## src/rtl/fifo_ctrl_dp.sv

```systemverilog
// FIFO controller for an external simple dual-port RAM with 1-cycle registered read.
// Output side is first-word-fall-through through a 2-entry skid that hides the read latency.
module fifo_ctrl_dp #(
  parameter int DATAWIDTH = 8,
  parameter int ADDRWIDTH = 9
) (
  input  logic                 clk,
  input  logic                 reset_l,
  input  logic [DATAWIDTH-1:0] in_data,
  input  logic                 in_valid,
  output logic                 in_ready,
  output logic [DATAWIDTH-1:0] out_data,
  output logic                 out_valid,
  input  logic                 out_ready,
  output logic [ADDRWIDTH+1:0] level,
  output logic                 ram_enable,
  output logic [DATAWIDTH-1:0] ram_wr_data,
  output logic [ADDRWIDTH-1:0] ram_wr_addr,
  output logic                 ram_we,
  output logic [ADDRWIDTH-1:0] ram_rd_addr,
  input  logic [DATAWIDTH-1:0] ram_rd_data
);

  localparam int CW = ADDRWIDTH + 1;
  localparam int LW = ADDRWIDTH + 2;

  logic [ADDRWIDTH-1:0] wr_ptr_q, wr_ptr_d;
  logic [ADDRWIDTH-1:0] rd_ptr_q, rd_ptr_d;
  logic [CW-1:0]        ram_cnt_q, ram_cnt_d;
  logic                 rd_inflight_q, rd_inflight_d;
  logic [1:0]           skid_cnt_q, skid_cnt_d;
  logic [DATAWIDTH-1:0] skid_head_q, skid_head_d;
  logic [DATAWIDTH-1:0] skid_tail_q, skid_tail_d;
  logic                 out_valid_q, out_valid_d;
  logic                 in_ready_q, in_ready_d;
  logic [LW-1:0]        level_q, level_d;
  logic                 ram_enable_q;

  logic                 push_s;
  logic                 pop_s;
  logic                 rd_issue_s;
  logic [2:0]           skid_need_s;

  assign push_s      = in_valid & in_ready_q;
  assign pop_s       = out_valid_q & out_ready;
  // Skid slots still committed after this cycle's pop; a new read only fits if below 2.
  assign skid_need_s = {1'b0, skid_cnt_q} + {2'b00, rd_inflight_q} - {2'b00, pop_s};
  assign rd_issue_s  = (ram_cnt_q != {CW{1'b0}}) && (skid_need_s < 3'd2);

  // Pointer, occupancy and ready/level next-state.
  always_comb begin
    wr_ptr_d      = wr_ptr_q;
    rd_ptr_d      = rd_ptr_q;
    rd_inflight_d = rd_issue_s;
    if (push_s) begin
      wr_ptr_d = wr_ptr_q + ADDRWIDTH'(1);
    end else begin
      wr_ptr_d = wr_ptr_q;
    end
    if (rd_issue_s) begin
      rd_ptr_d = rd_ptr_q + ADDRWIDTH'(1);
    end else begin
      rd_ptr_d = rd_ptr_q;
    end
    ram_cnt_d  = ram_cnt_q + CW'(push_s) - CW'(rd_issue_s);
    in_ready_d = ~ram_cnt_d[ADDRWIDTH];
    level_d    = LW'(ram_cnt_d) + LW'(rd_inflight_d) + LW'(skid_cnt_d);
  end

  // Skid next-state: load returning RAM word, advance head on pop.
  always_comb begin
    skid_head_d = skid_head_q;
    skid_tail_d = skid_tail_q;
    skid_cnt_d  = skid_cnt_q;
    if (rd_inflight_q) begin
      case (skid_cnt_q)
        2'd0: begin
          skid_head_d = ram_rd_data;
          skid_cnt_d  = 2'd1;
        end
        2'd1: begin
          if (pop_s) begin
            skid_head_d = ram_rd_data;
            skid_cnt_d  = 2'd1;
          end else begin
            skid_tail_d = ram_rd_data;
            skid_cnt_d  = 2'd2;
          end
        end
        2'd2: begin
          // Only reachable with a pop, since the issue rule reserved this slot.
          skid_head_d = skid_tail_q;
          skid_tail_d = ram_rd_data;
          skid_cnt_d  = 2'd2;
        end
        default: begin
          skid_cnt_d = skid_cnt_q;
        end
      endcase
    end else if (pop_s) begin
      if (skid_cnt_q == 2'd2) begin
        skid_head_d = skid_tail_q;
        skid_cnt_d  = 2'd1;
      end else begin
        skid_cnt_d  = 2'd0;
      end
    end else begin
      skid_cnt_d = skid_cnt_q;
    end
    out_valid_d = (skid_cnt_d != 2'd0);
  end

  // State registers; reset discards all held and in-flight words.
  always_ff @(posedge clk or negedge reset_l) begin
    if (!reset_l) begin
      wr_ptr_q      <= {ADDRWIDTH{1'b0}};
      rd_ptr_q      <= {ADDRWIDTH{1'b0}};
      ram_cnt_q     <= {CW{1'b0}};
      rd_inflight_q <= 1'b0;
      skid_cnt_q    <= 2'd0;
      skid_head_q   <= {DATAWIDTH{1'b0}};
      skid_tail_q   <= {DATAWIDTH{1'b0}};
      out_valid_q   <= 1'b0;
      in_ready_q    <= 1'b0;
      level_q       <= {LW{1'b0}};
      ram_enable_q  <= 1'b0;
    end else begin
      wr_ptr_q      <= wr_ptr_d;
      rd_ptr_q      <= rd_ptr_d;
      ram_cnt_q     <= ram_cnt_d;
      rd_inflight_q <= rd_inflight_d;
      skid_cnt_q    <= skid_cnt_d;
      skid_head_q   <= skid_head_d;
      skid_tail_q   <= skid_tail_d;
      out_valid_q   <= out_valid_d;
      in_ready_q    <= in_ready_d;
      level_q       <= level_d;
      ram_enable_q  <= 1'b1;
    end
  end

  assign in_ready    = in_ready_q;
  assign out_data    = skid_head_q;
  assign out_valid   = out_valid_q;
  assign level       = level_q;
  assign ram_enable  = ram_enable_q;
  assign ram_wr_data = in_data;
  assign ram_wr_addr = wr_ptr_q;
  assign ram_we      = push_s;
  assign ram_rd_addr = rd_ptr_q;

endmodule

```

## config.mk

```make
export PLATFORM = asap7
export DESIGN_NAME = fifo_ctrl_dp
export DESIGN_NICKNAME = d
export VERILOG_FILES = /design/src/rtl/fifo_ctrl_dp.sv
export SDC_FILE = /design/constraint.sdc
export NUM_CORES = 1
export LEC_CHECK = 0
export BUFFER_PORTS_ARGS = -buffer_cell BUFx2_ASAP7_75t_R
export CAP_MARGIN = 10
export CORE_MARGIN = 2.5
export CORE_UTILIZATION = 30
export CORNER = TC
export CTS_CLUSTER_DIAMETER = 50
export CTS_CLUSTER_SIZE = 28
export DETAILED_ROUTE_END_ITERATION = 16
export SYNTH_ARGS = -nofsm -noshare
export SYNTH_HDL_FRONTEND = slang
export SYNTH_SLANG_ARGS = --single-unit
```

## constraint.sdc

```tcl
# times in ps, capacitances in fF
create_clock -name clk -period 750 [get_ports clk]
set_input_delay 37.5 -clock clk [delete_from_list [all_inputs] [get_ports clk]]
set_output_delay 37.5 -clock clk [all_outputs]
set_load 1 [all_outputs]
```

; Word level (Yosys, flattened, before mapping)
; Index checks and enable logic that the tools add are counted.
[classes]
n_eq_ne = 4
n_reduce_logical = 10
add_sub_neg = 8
bitwise = 3
mux = 12
magnitude_cmp = 1
[ops]
columns = cell, count
row1 = $mux 8, 5
row2 = $pmux 8 s3, 1
row3 = $add 9x1->9 const B, 2
row4 = $pmux 8 s2, 1
row5 = $add 10x1->11, 1
row6 = $add 11x2->11, 1
row7 = $add 10x1->10, 1
row8 = $reduce_bool 10->1, 1
row9 = $sub 10x1->10, 1
row10 = $reduce_bool 2->1, 4
row11 = $mux 2, 3
row12 = $pmux 2 s3, 1
row13 = $ne 2x2->1 const B, 2
row14 = $reduce_and 4->1, 1
row15 = $add 2x1->3, 1
row16 = $lt 3x2->1 const B, 1
row17 = $reduce_and 3->1, 1
row18 = $reduce_bool 3->1, 1
row19 = $sub 3x1->3, 1
row20 = $and 1x1->1, 2
row21 = $eq 2x1->1 const B, 1
row22 = $eq 2x2->1 const B, 1
row23 = $logic_not 2->1, 1
row24 = $logic_and 1x1->1, 1
row25 = 2 further kinds, 2
[totals]
in_bits = 20
regBits = 61
elab_cells = 49

; Logic depth before layout (Yosys ltp)
; Gate-level depths: netlist (run 1).
[logic_depth]
word_depth = 7
ltp_mapped = 16
mapped_depth_nobuf = 15

; Worst setup path before layout (run 1)
; Ideal clock, no wire load.
[synth_timing]
path_kind = register to register
from = register ram_cnt_q[1]
to = register level_q[8], in the netlist level[8]
path_slack_ps = 264.8
period_less_slack_ps = 485.2
t_arrival_ps = 462.0
setup_ps = 23.2
path_stages_with_launch = 16
path_cell_list = DFFASRHQNx1 BUFx6f AND5x1 NAND2x1 AND5x1 OA21x2 BUFx6f FAx1 INVx1 FAx1 INVx1 NAND2x1 NOR2x2 AND3x4 AND3x2 XOR2x1
[synth_via]
elab_chain_cells = 5
word_cells_on_any_way = 6
[synth_rtl]
columns = item, line
row1 = "start, declared", 29  ; logic [CW-1:0] ram_cnt_q, ram_cnt_d;
row2 = "start signal, assigned", 118  ; ram_cnt_q <= {CW{1'b0}};
row3 = "start signal, assigned", 130  ; ram_cnt_q <= ram_cnt_d;
row4 = "parallel branches: the longest is 2 deep, another holds $add 10x1->10", n/a
row5 = $sub 10x1->10 *, 65  ; ram_cnt_d = ram_cnt_q + CW'(push_s) - CW'(rd_issue_s);
row6 = net ram_cnt_d[1], 29
row7 = $add 10x1->11 *, 67  ; level_d = LW'(ram_cnt_d) + LW'(rd_inflight_d) + LW'(skid_cnt_d);
row8 = $add 11x2->11 *, 67
row9 = net level_d[8], 36  ; logic [LW-1:0] level_q, level_d;
row10 = "end signal, assigned", 125  ; level_q <= {LW{1'b0}};
row11 = "end signal, assigned", 137  ; level_q <= level_d;
row12 = "end, declared", 36
; Mark *: on every way through the listed nets, which the timed path passes.
; A chain may end at the register's enable or synchronous reset.

; Worst setup path after layout (run 1)
[layout_timing]
from = register ram_cnt_q[3]
to = register level_q[8], in the netlist level[8]
[layout_via]
elab_chain_cells = 5
word_cells_on_any_way = 6
[layout_rtl]
columns = item, line
row1 = $reduce_bool 10->1, 48  ; assign rd_issue_s = (ram_cnt_q != {CW{1'b0}}) && (skid_need_s < 3'd2);
row2 = $logic_and 1x1->1, 48
row3 = $sub 10x1->10, 65
row4 = net ram_cnt_d[1], 29
row5 = $add 10x1->11, 67
row6 = $add 11x2->11, 67
row7 = net level_d[8], 36
; The timed path passes the listed nets, and every way through them passes these cells.

==> results.py, run 1 <==
metrics = {
    "status": {
        "status": "finished clean",
    },
    "synthesis": {
        "seq_area_frac_synth_pct": 48.1,
        "yosysWarnings": 1,
        "synth-compound-area-share_pct": 14.2,
        "netlist_instances": 315,
        "ys_types": 39,
        "synth_area_sq_um": 48.1,
        "avgSynthCellArea_sq_um": 0.153,
        "synthXorXnorAreaFrac_pct": 10.7,
        "synth_top_area_share_pct": 48.1,
        "synth_top_area_cell": "DFFASRHQNx1",
        "async_flop_share_pct": 100,
        "synth_comb_area_leader": "simple AND/OR/NAND/NOR gates",
        "synth.area.top_cells": "DFFASRHQNx1 48%, XNOR2x2 8.3%, INVx1 5.0%, NAND2x1 4.0%, AO21x1 3.5%",
        "synth_flop_cell": "DFFASRHQNx1",
        "synthAdderAreaFrac_pct": 1.27,
        "ys_ff_latch": 61,
        "synth-simple-area-share_pct": 16.0,
    },
    "placed_design": {
        "portBuffers": 52,
        "placed_cells": 504,
        "place_hpwl_um": 703,
        "placed_area_sq_um": 55.4,
        "pre_cts_slack_ps": 230,
        "finalWeightedCongestion": 0.516,
    },
    "clock_tree": {
        "cts_resized": 0,
        "cts_sinks": 61,
        "postCtsHoldBufs": 8,
        "cts_tree": "done",
        "clk_pin_slew_ps": 21,
        "htree_num_levels": 3,
        "cts_root_buffer": "BUFx4",
        "cts_buffer_depth": 2,
        "cts_setup_buffers": 0,
        "cts_made_buffers": 9,
        "worstSkewPairLatency_ps": 62,
    },
    "floorplan": {
        "die-area_sq_um": 312,
        "initial_utilization_pct": 30.8,
        "ios": 69,
        "die_y_um": 17.7,
        "core_area_sq_um": 156,
        "fp-row-count": 46,
        "die_w_um": 17.7,
    },
    "setup_path": {
        "slowest_delay_ps": 102,
        "cp.required_ps": 794,
        "critPathLaunch": "ram_cnt_q[3]",
        "r2r_end": "level[8]",
        "critical-path-slowest-cell": "DFFASRHQNx1",
        "crit_path_end": "level[8]",
        "path_class": "reg2reg",
        "r2r_start": "ram_cnt_q[3]",
        "rr_worst_depth": 13,
        "crit_fanout": 13,
        "crit_path_start_kind": "register",
        "r2r_slack_ps": 229,
        "crit_chain": "AND5x1 -> NAND2x1 -> AND5x1 -> OA21x2 -> FAx1 -> INVx1 -> FAx1 -> INVx1 -> NAND2x1 -> NOR2x2 -> AND3x4 -> AND3x2 -> XOR2x1",
        "arrival_ps": 565,
        "cp.depth": 13,
        "endpoint_kind": "register",
        "crit_family": "simple AND/OR/NAND/NOR gates",
        "cp_num_buf_inv": 2,
    },
    "pwr": {
        "power_density_mw_per_mm2": 10800,
        "ir_drop_uv": 1920,
        "finalPower_uw": 622,
        "leakage_nw": 37.5,
    },
    "drt": {
        "wirelength_um": 923,
        "num_vias": 3098,
        "final_antenna_net_count": 0,
        "wl_per_cell_um": 1.75,
        "route.detailed.drc": 0,
        "drt_pass1_iterations": 4,
        "vias_per_cell": 5.87,
        "drtIter0Drc": 85,
    },
    "finish": {
        "diodes": 0,
        "syn_to_final_growth_pct": 20.2,
        "layout_common_cells": "62 x BUFx2, 62 x TIEHIx1, 61 x DFFASRHQNx1",
        "design_area_sq_um": 57.8,
        "nets": 454,
        "fin_cells": 528,
        "layout-drive-gt1-share_pct": 36.9,
        "postLayoutCoreUtil_pct": 37.0,
    },
    "sta": {
        "rsz0062_at_grt": "no",
        "slew_headroom_pct": 39.7,
        "finalMaxSlewViolations": 0,
        "timing.fmax_mhz": 1920,
        "whs_ps": 14.9,
        "worst_slew_pin_slew_ps": 193,
        "finalCritPeriodShare_pct": 69.4,
        "setup_viol": 0,
        "finalClockSkew_ps": 4.20,
        "worst_slack_ps": 229,
        "fin_crit_ps": 521,
        "hold_violations": 0,
        "tns_ps": 0,
    },
    "grt": {
        "grt_pass1_wl_mm": 1.49,
        "grt_max_degree": 62,
        "grt_pass1_vias": 2895,
        "gr-total-overflow": 0,
        "track_usage_pct": 3.76,
    },
    "job": {
        "cap_violations": 0,
    },
    "hold_path": {
        "hold_path_class": "in2reg",
    },
}
[registers in the layout, summed over array words and instances, names as in the netlist, 2 cells and up]
| name | count |
|---|---|
| level | 11 |
| ram_wr_addr | 9 |
| out_data | 8 |
| ram_cnt_q | 10 |
| skid_tail_q | 8 |
| ram_rd_addr | 9 |
| skid_cnt_q | 2 |
[final cells by class]
| class | instances | area [sq um] |
|---|---|---|
| clock inverter | 2 | 0.160 |
| multi-input combinational | 177 | 20.3 |
| inverter | 59 | 2.73 |
| fill | 772 | 98.4 |
| tie | 62 | 2.71 |
| tap | 92 | 2.68 |
| sequential | 61 | 23.1 |
| timing repair buffer | 61 | 4.46 |
| clock buffer | 14 | 1.65 |
[synth_stat cells, types with 2 or more instances]
cell type     n
AND2x2       12
AND3x1        2
AND4x2        2
AND5x1        6
AO21x1       19
AO32x1        3
AOI21x1       9
BUFx2         9
BUFx6f        3
BUFx8         4
DFFASRHQNx1  61
FAx1          3
INVx1        55
INVx2         2
NAND2x1      22
NOR2x1       11
OA211x2       9
OA21x2       14
OA31x2        2
OAI21x1       6
OR2x2         4
OR3x1        10
OR4x2         2
XNOR2x2      25
XOR2x1        2
XOR2x2        5
[layer usage]
layer / wire length (um) / GRT usage, % / up-vias
M3: 438 / 7.21 / 162
M1: - / - / 1163
M6: 0 / 0.0400 / 0
M2: 363 / 7.80 / 1718
M5: 38 / 1.69 / 4
M7: 0 / 0 / -
M4: 82 / 1.65 / 51
[cells by family after synthesis]
group	count (synthesis)
AND/OR/NAND/NOR	79
buffers and inverters	76
AO/OA/AOI/OAI	63
flip-flops	61
XOR/XNOR	32
adder cells (fa/ha/maj)	3
other	1
[worst min-delay path: stages]
cell and delay (ps):
BUFx2 15, BUFx2 18, OA21x2 23
[report_power, final]
part,switching (mW),internal (mW)
registers,0.0465,0.166
clock network,0.0349,0.0407
logic,0.163,0.171
[how the worst min path moves through the flow]
stage                              start        endpoint  slack (ps)  depth (start not counted)
after floorplan                  reset_l        in_ready          16                          0
after CTS                 ram_rd_data[7]  skid_tail_q[7]          12                          3
after detailed placement     out_data[3]     out_data[3]          59                          1
after global placement       out_data[1]     out_data[1]          58                          1
final                     ram_rd_data[4]  skid_tail_q[4]          15                          3
after global routing      ram_rd_data[1]  skid_tail_q[1]          10                          3
(Power assumes the default switching activity.)
==> inputs of run 2 (changes only) <==
==> constraint.sdc (replaced) <==
# times in ps, capacitances in fF
create_clock -name clk -period 540 [get_ports clk]
set_input_delay 27 -clock clk [delete_from_list [all_inputs] [get_ports clk]]
set_output_delay 27 -clock clk [all_outputs]
set_load 1 [all_outputs]
==> run 2 against run 1 <==
  * Via count up 0.52%
  * Maximum frequency up 2.9%
  * Critical endpoint unchanged
  * Critical path type unchanged
  * Critical path depth unchanged
==> results.py, run 2 (synthesized netlist as in run 1, its figures left out) <==
metrics = {
    "status": {
        "status": "finished clean",
    },
    "grt": {
        "grt_pass1_wl_mm": 1.48,
        "track_usage_pct": 3.78,
        "grt_pass1_vias": 2972,
        "grt_max_degree": 46,
        "gr-total-overflow": 0,
    },
    "clock_tree": {
        "clk_pin_slew_ps": 21,
        "cts_made_buffers": 9,
        "worstSkewPairLatency_ps": 63,
        "cts_sinks": 61,
        "cts_buffer_depth": 2,
        "htree_num_levels": 3,
        "cts_tree": "done",
        "cts_root_buffer": "BUFx4",
        "cts_setup_buffers": 0,
    },
    "finish": {
        "diodes": 0,
        "design_area_sq_um": 58.7,
        "fin_cells": 541,
        "final_common_cell": "BUFx2",
        "layout-drive-gt1-share_pct": 38.8,
        "layout_common_cells": "67 x BUFx2, 62 x TIEHIx1, 61 x DFFASRHQNx1",
        "largest_reg_flops": 11,
        "syn_to_final_growth_pct": 22.1,
        "fillerInstances": 776,
        "nets": 467,
    },
    "placed_design": {
        "portBuffers": 52,
        "placed_area_sq_um": 56.1,
        "finalWeightedCongestion": 0.530,
        "placed_cells": 512,
        "place_hpwl_um": 713,
    },
    "drt": {
        "drt_pass1_iterations": 3,
        "vias_per_cell": 5.76,
        "drtIter0Drc": 78,
        "final_antenna_net_count": 0,
        "route.detailed.drc": 0,
        "num_vias": 3114,
        "wirelength_um": 936,
        "wl_per_cell_um": 1.73,
    },
    "pwr": {
        "power_density_mw_per_mm2": 14900,
        "ir_drop_uv": 3540,
        "leakage_nw": 38.5,
    },
    "setup_path": {
        "path_class": "reg2reg",
        "arrival_ps": 550,
        "critical-path-slowest-cell": "DFFASRHQNx1",
        "endpoint_kind": "register",
        "cp.required_ps": 584,
        "crit_chain": "INVx6 -> OR5x1 -> AND5x1 -> OA21x2 -> FAx1 -> INVx1 -> FAx1 -> INVx1 -> NAND2x1 -> NOR2x2 -> AND3x4 -> AND3x2 -> XOR2x1",
        "slowest_delay_ps": 94,
        "crit_path_start_kind": "register",
        "crit_fanout": 8,
        "crit_family": "simple AND/OR/NAND/NOR gates",
        "cp_num_buf_inv": 3,
    },
    "floorplan": {
        "die-area_sq_um": 312,
        "fp-row-count": 46,
        "core_area_sq_um": 156,
        "die_w_um": 17.7,
        "initial_utilization_pct": 30.8,
        "ios": 69,
        "die_y_um": 17.7,
    },
    "sta": {
        "tns_ps": 0,
        "fin_crit_ps": 506,
        "finalCritPeriodShare_pct": 93.7,
        "finalClockSkew_ps": 4.29,
        "whs_ps": 1.32,
        "worst_slew_pin_slew_ps": 148,
        "setup_viol": 0,
        "rsz0062_at_grt": "no",
        "finalMaxSlewViolations": 0,
        "slew_headroom_pct": 53.8,
        "timing.fmax_mhz": 1980,
        "hold_violations": 0,
    },
    "job": {
        "cap_violations": 0,
    },
    "hold_path": {
        "hold_path_class": "in2async",
    },
}
-- run 2: cell type report --
cell class,count,area [sq um],area share (%)
Sequential cell,61,23.1,39.4
Multi-Input combinational cell,177,20.3,34.6
Timing Repair Buffer,74,5.53,9.41
Tap cell,92,2.68,4.57
Tie cell,62,2.71,4.62
Inverter,59,2.73,4.64
Clock inverter,3,0.219,0.372
Clock buffer,13,1.44,2.46
-- run 2: metal layers --
| metal | GRT usage (%) | wire, um |
|---|---|---|
| M7 | 0 | 0 |
| M2 | 7.98 | 372 |
| M3 | 7.10 | 441 |
| M5 | 1.61 | 37 |
| M4 | 1.81 | 84 |
| M6 | 0.0400 | 0 |
-- run 2: per-stage QoR --
stage                     total power, mW  setup slack, ps  util, %
final                               0.872             34.0     37.6
after floorplan                     0.700             54.8        -
after global placement              0.777             43.6     35.9
after CTS                           0.881             35.4     37.5
after global routing                0.913             12.8     37.6
after detailed placement            0.780             35.9     35.9
-- run 2: repair_timing --
item,in CTS,in global routing
setup endpoints to repair,0,0
gates resized for setup,0,0
endpoints found under the hold margin,24,3
hold buffers,10,3
-- run 2: report_power, final --
group | internal, mW | switching, mW
sequential | 0.231 | 0.0450
clock | 0.0495 | 0.0497
combinational | 0.248 | 0.249
total | 0.528 | 0.344
-- run 2: worst paths after layout --
| kind | start | to | slack (ps) | depth (start not counted) |
|---|---|---|---|---|
| min in group clk | ram_rd_data[5] | skid_tail_q[5] | 5 | 3 |
| max | rd_inflight_q | level[8] | 34 | 13 |
| min | reset_l | ram_cnt_q[7] | 1 | 3 |
| max in group asynchronous | reset_l | out_data[2] | 485 | 3 |
| max reg2reg | rd_inflight_q | level[8] | 34 | 13 |
| min reg2reg | out_data[6] | out_data[6] | 57 | 1 |
-- run 2: worst min-delay path, cell delays in order --
cell and delay [ps]:
BUFx2 13, BUFx2 17, BUFx2 41
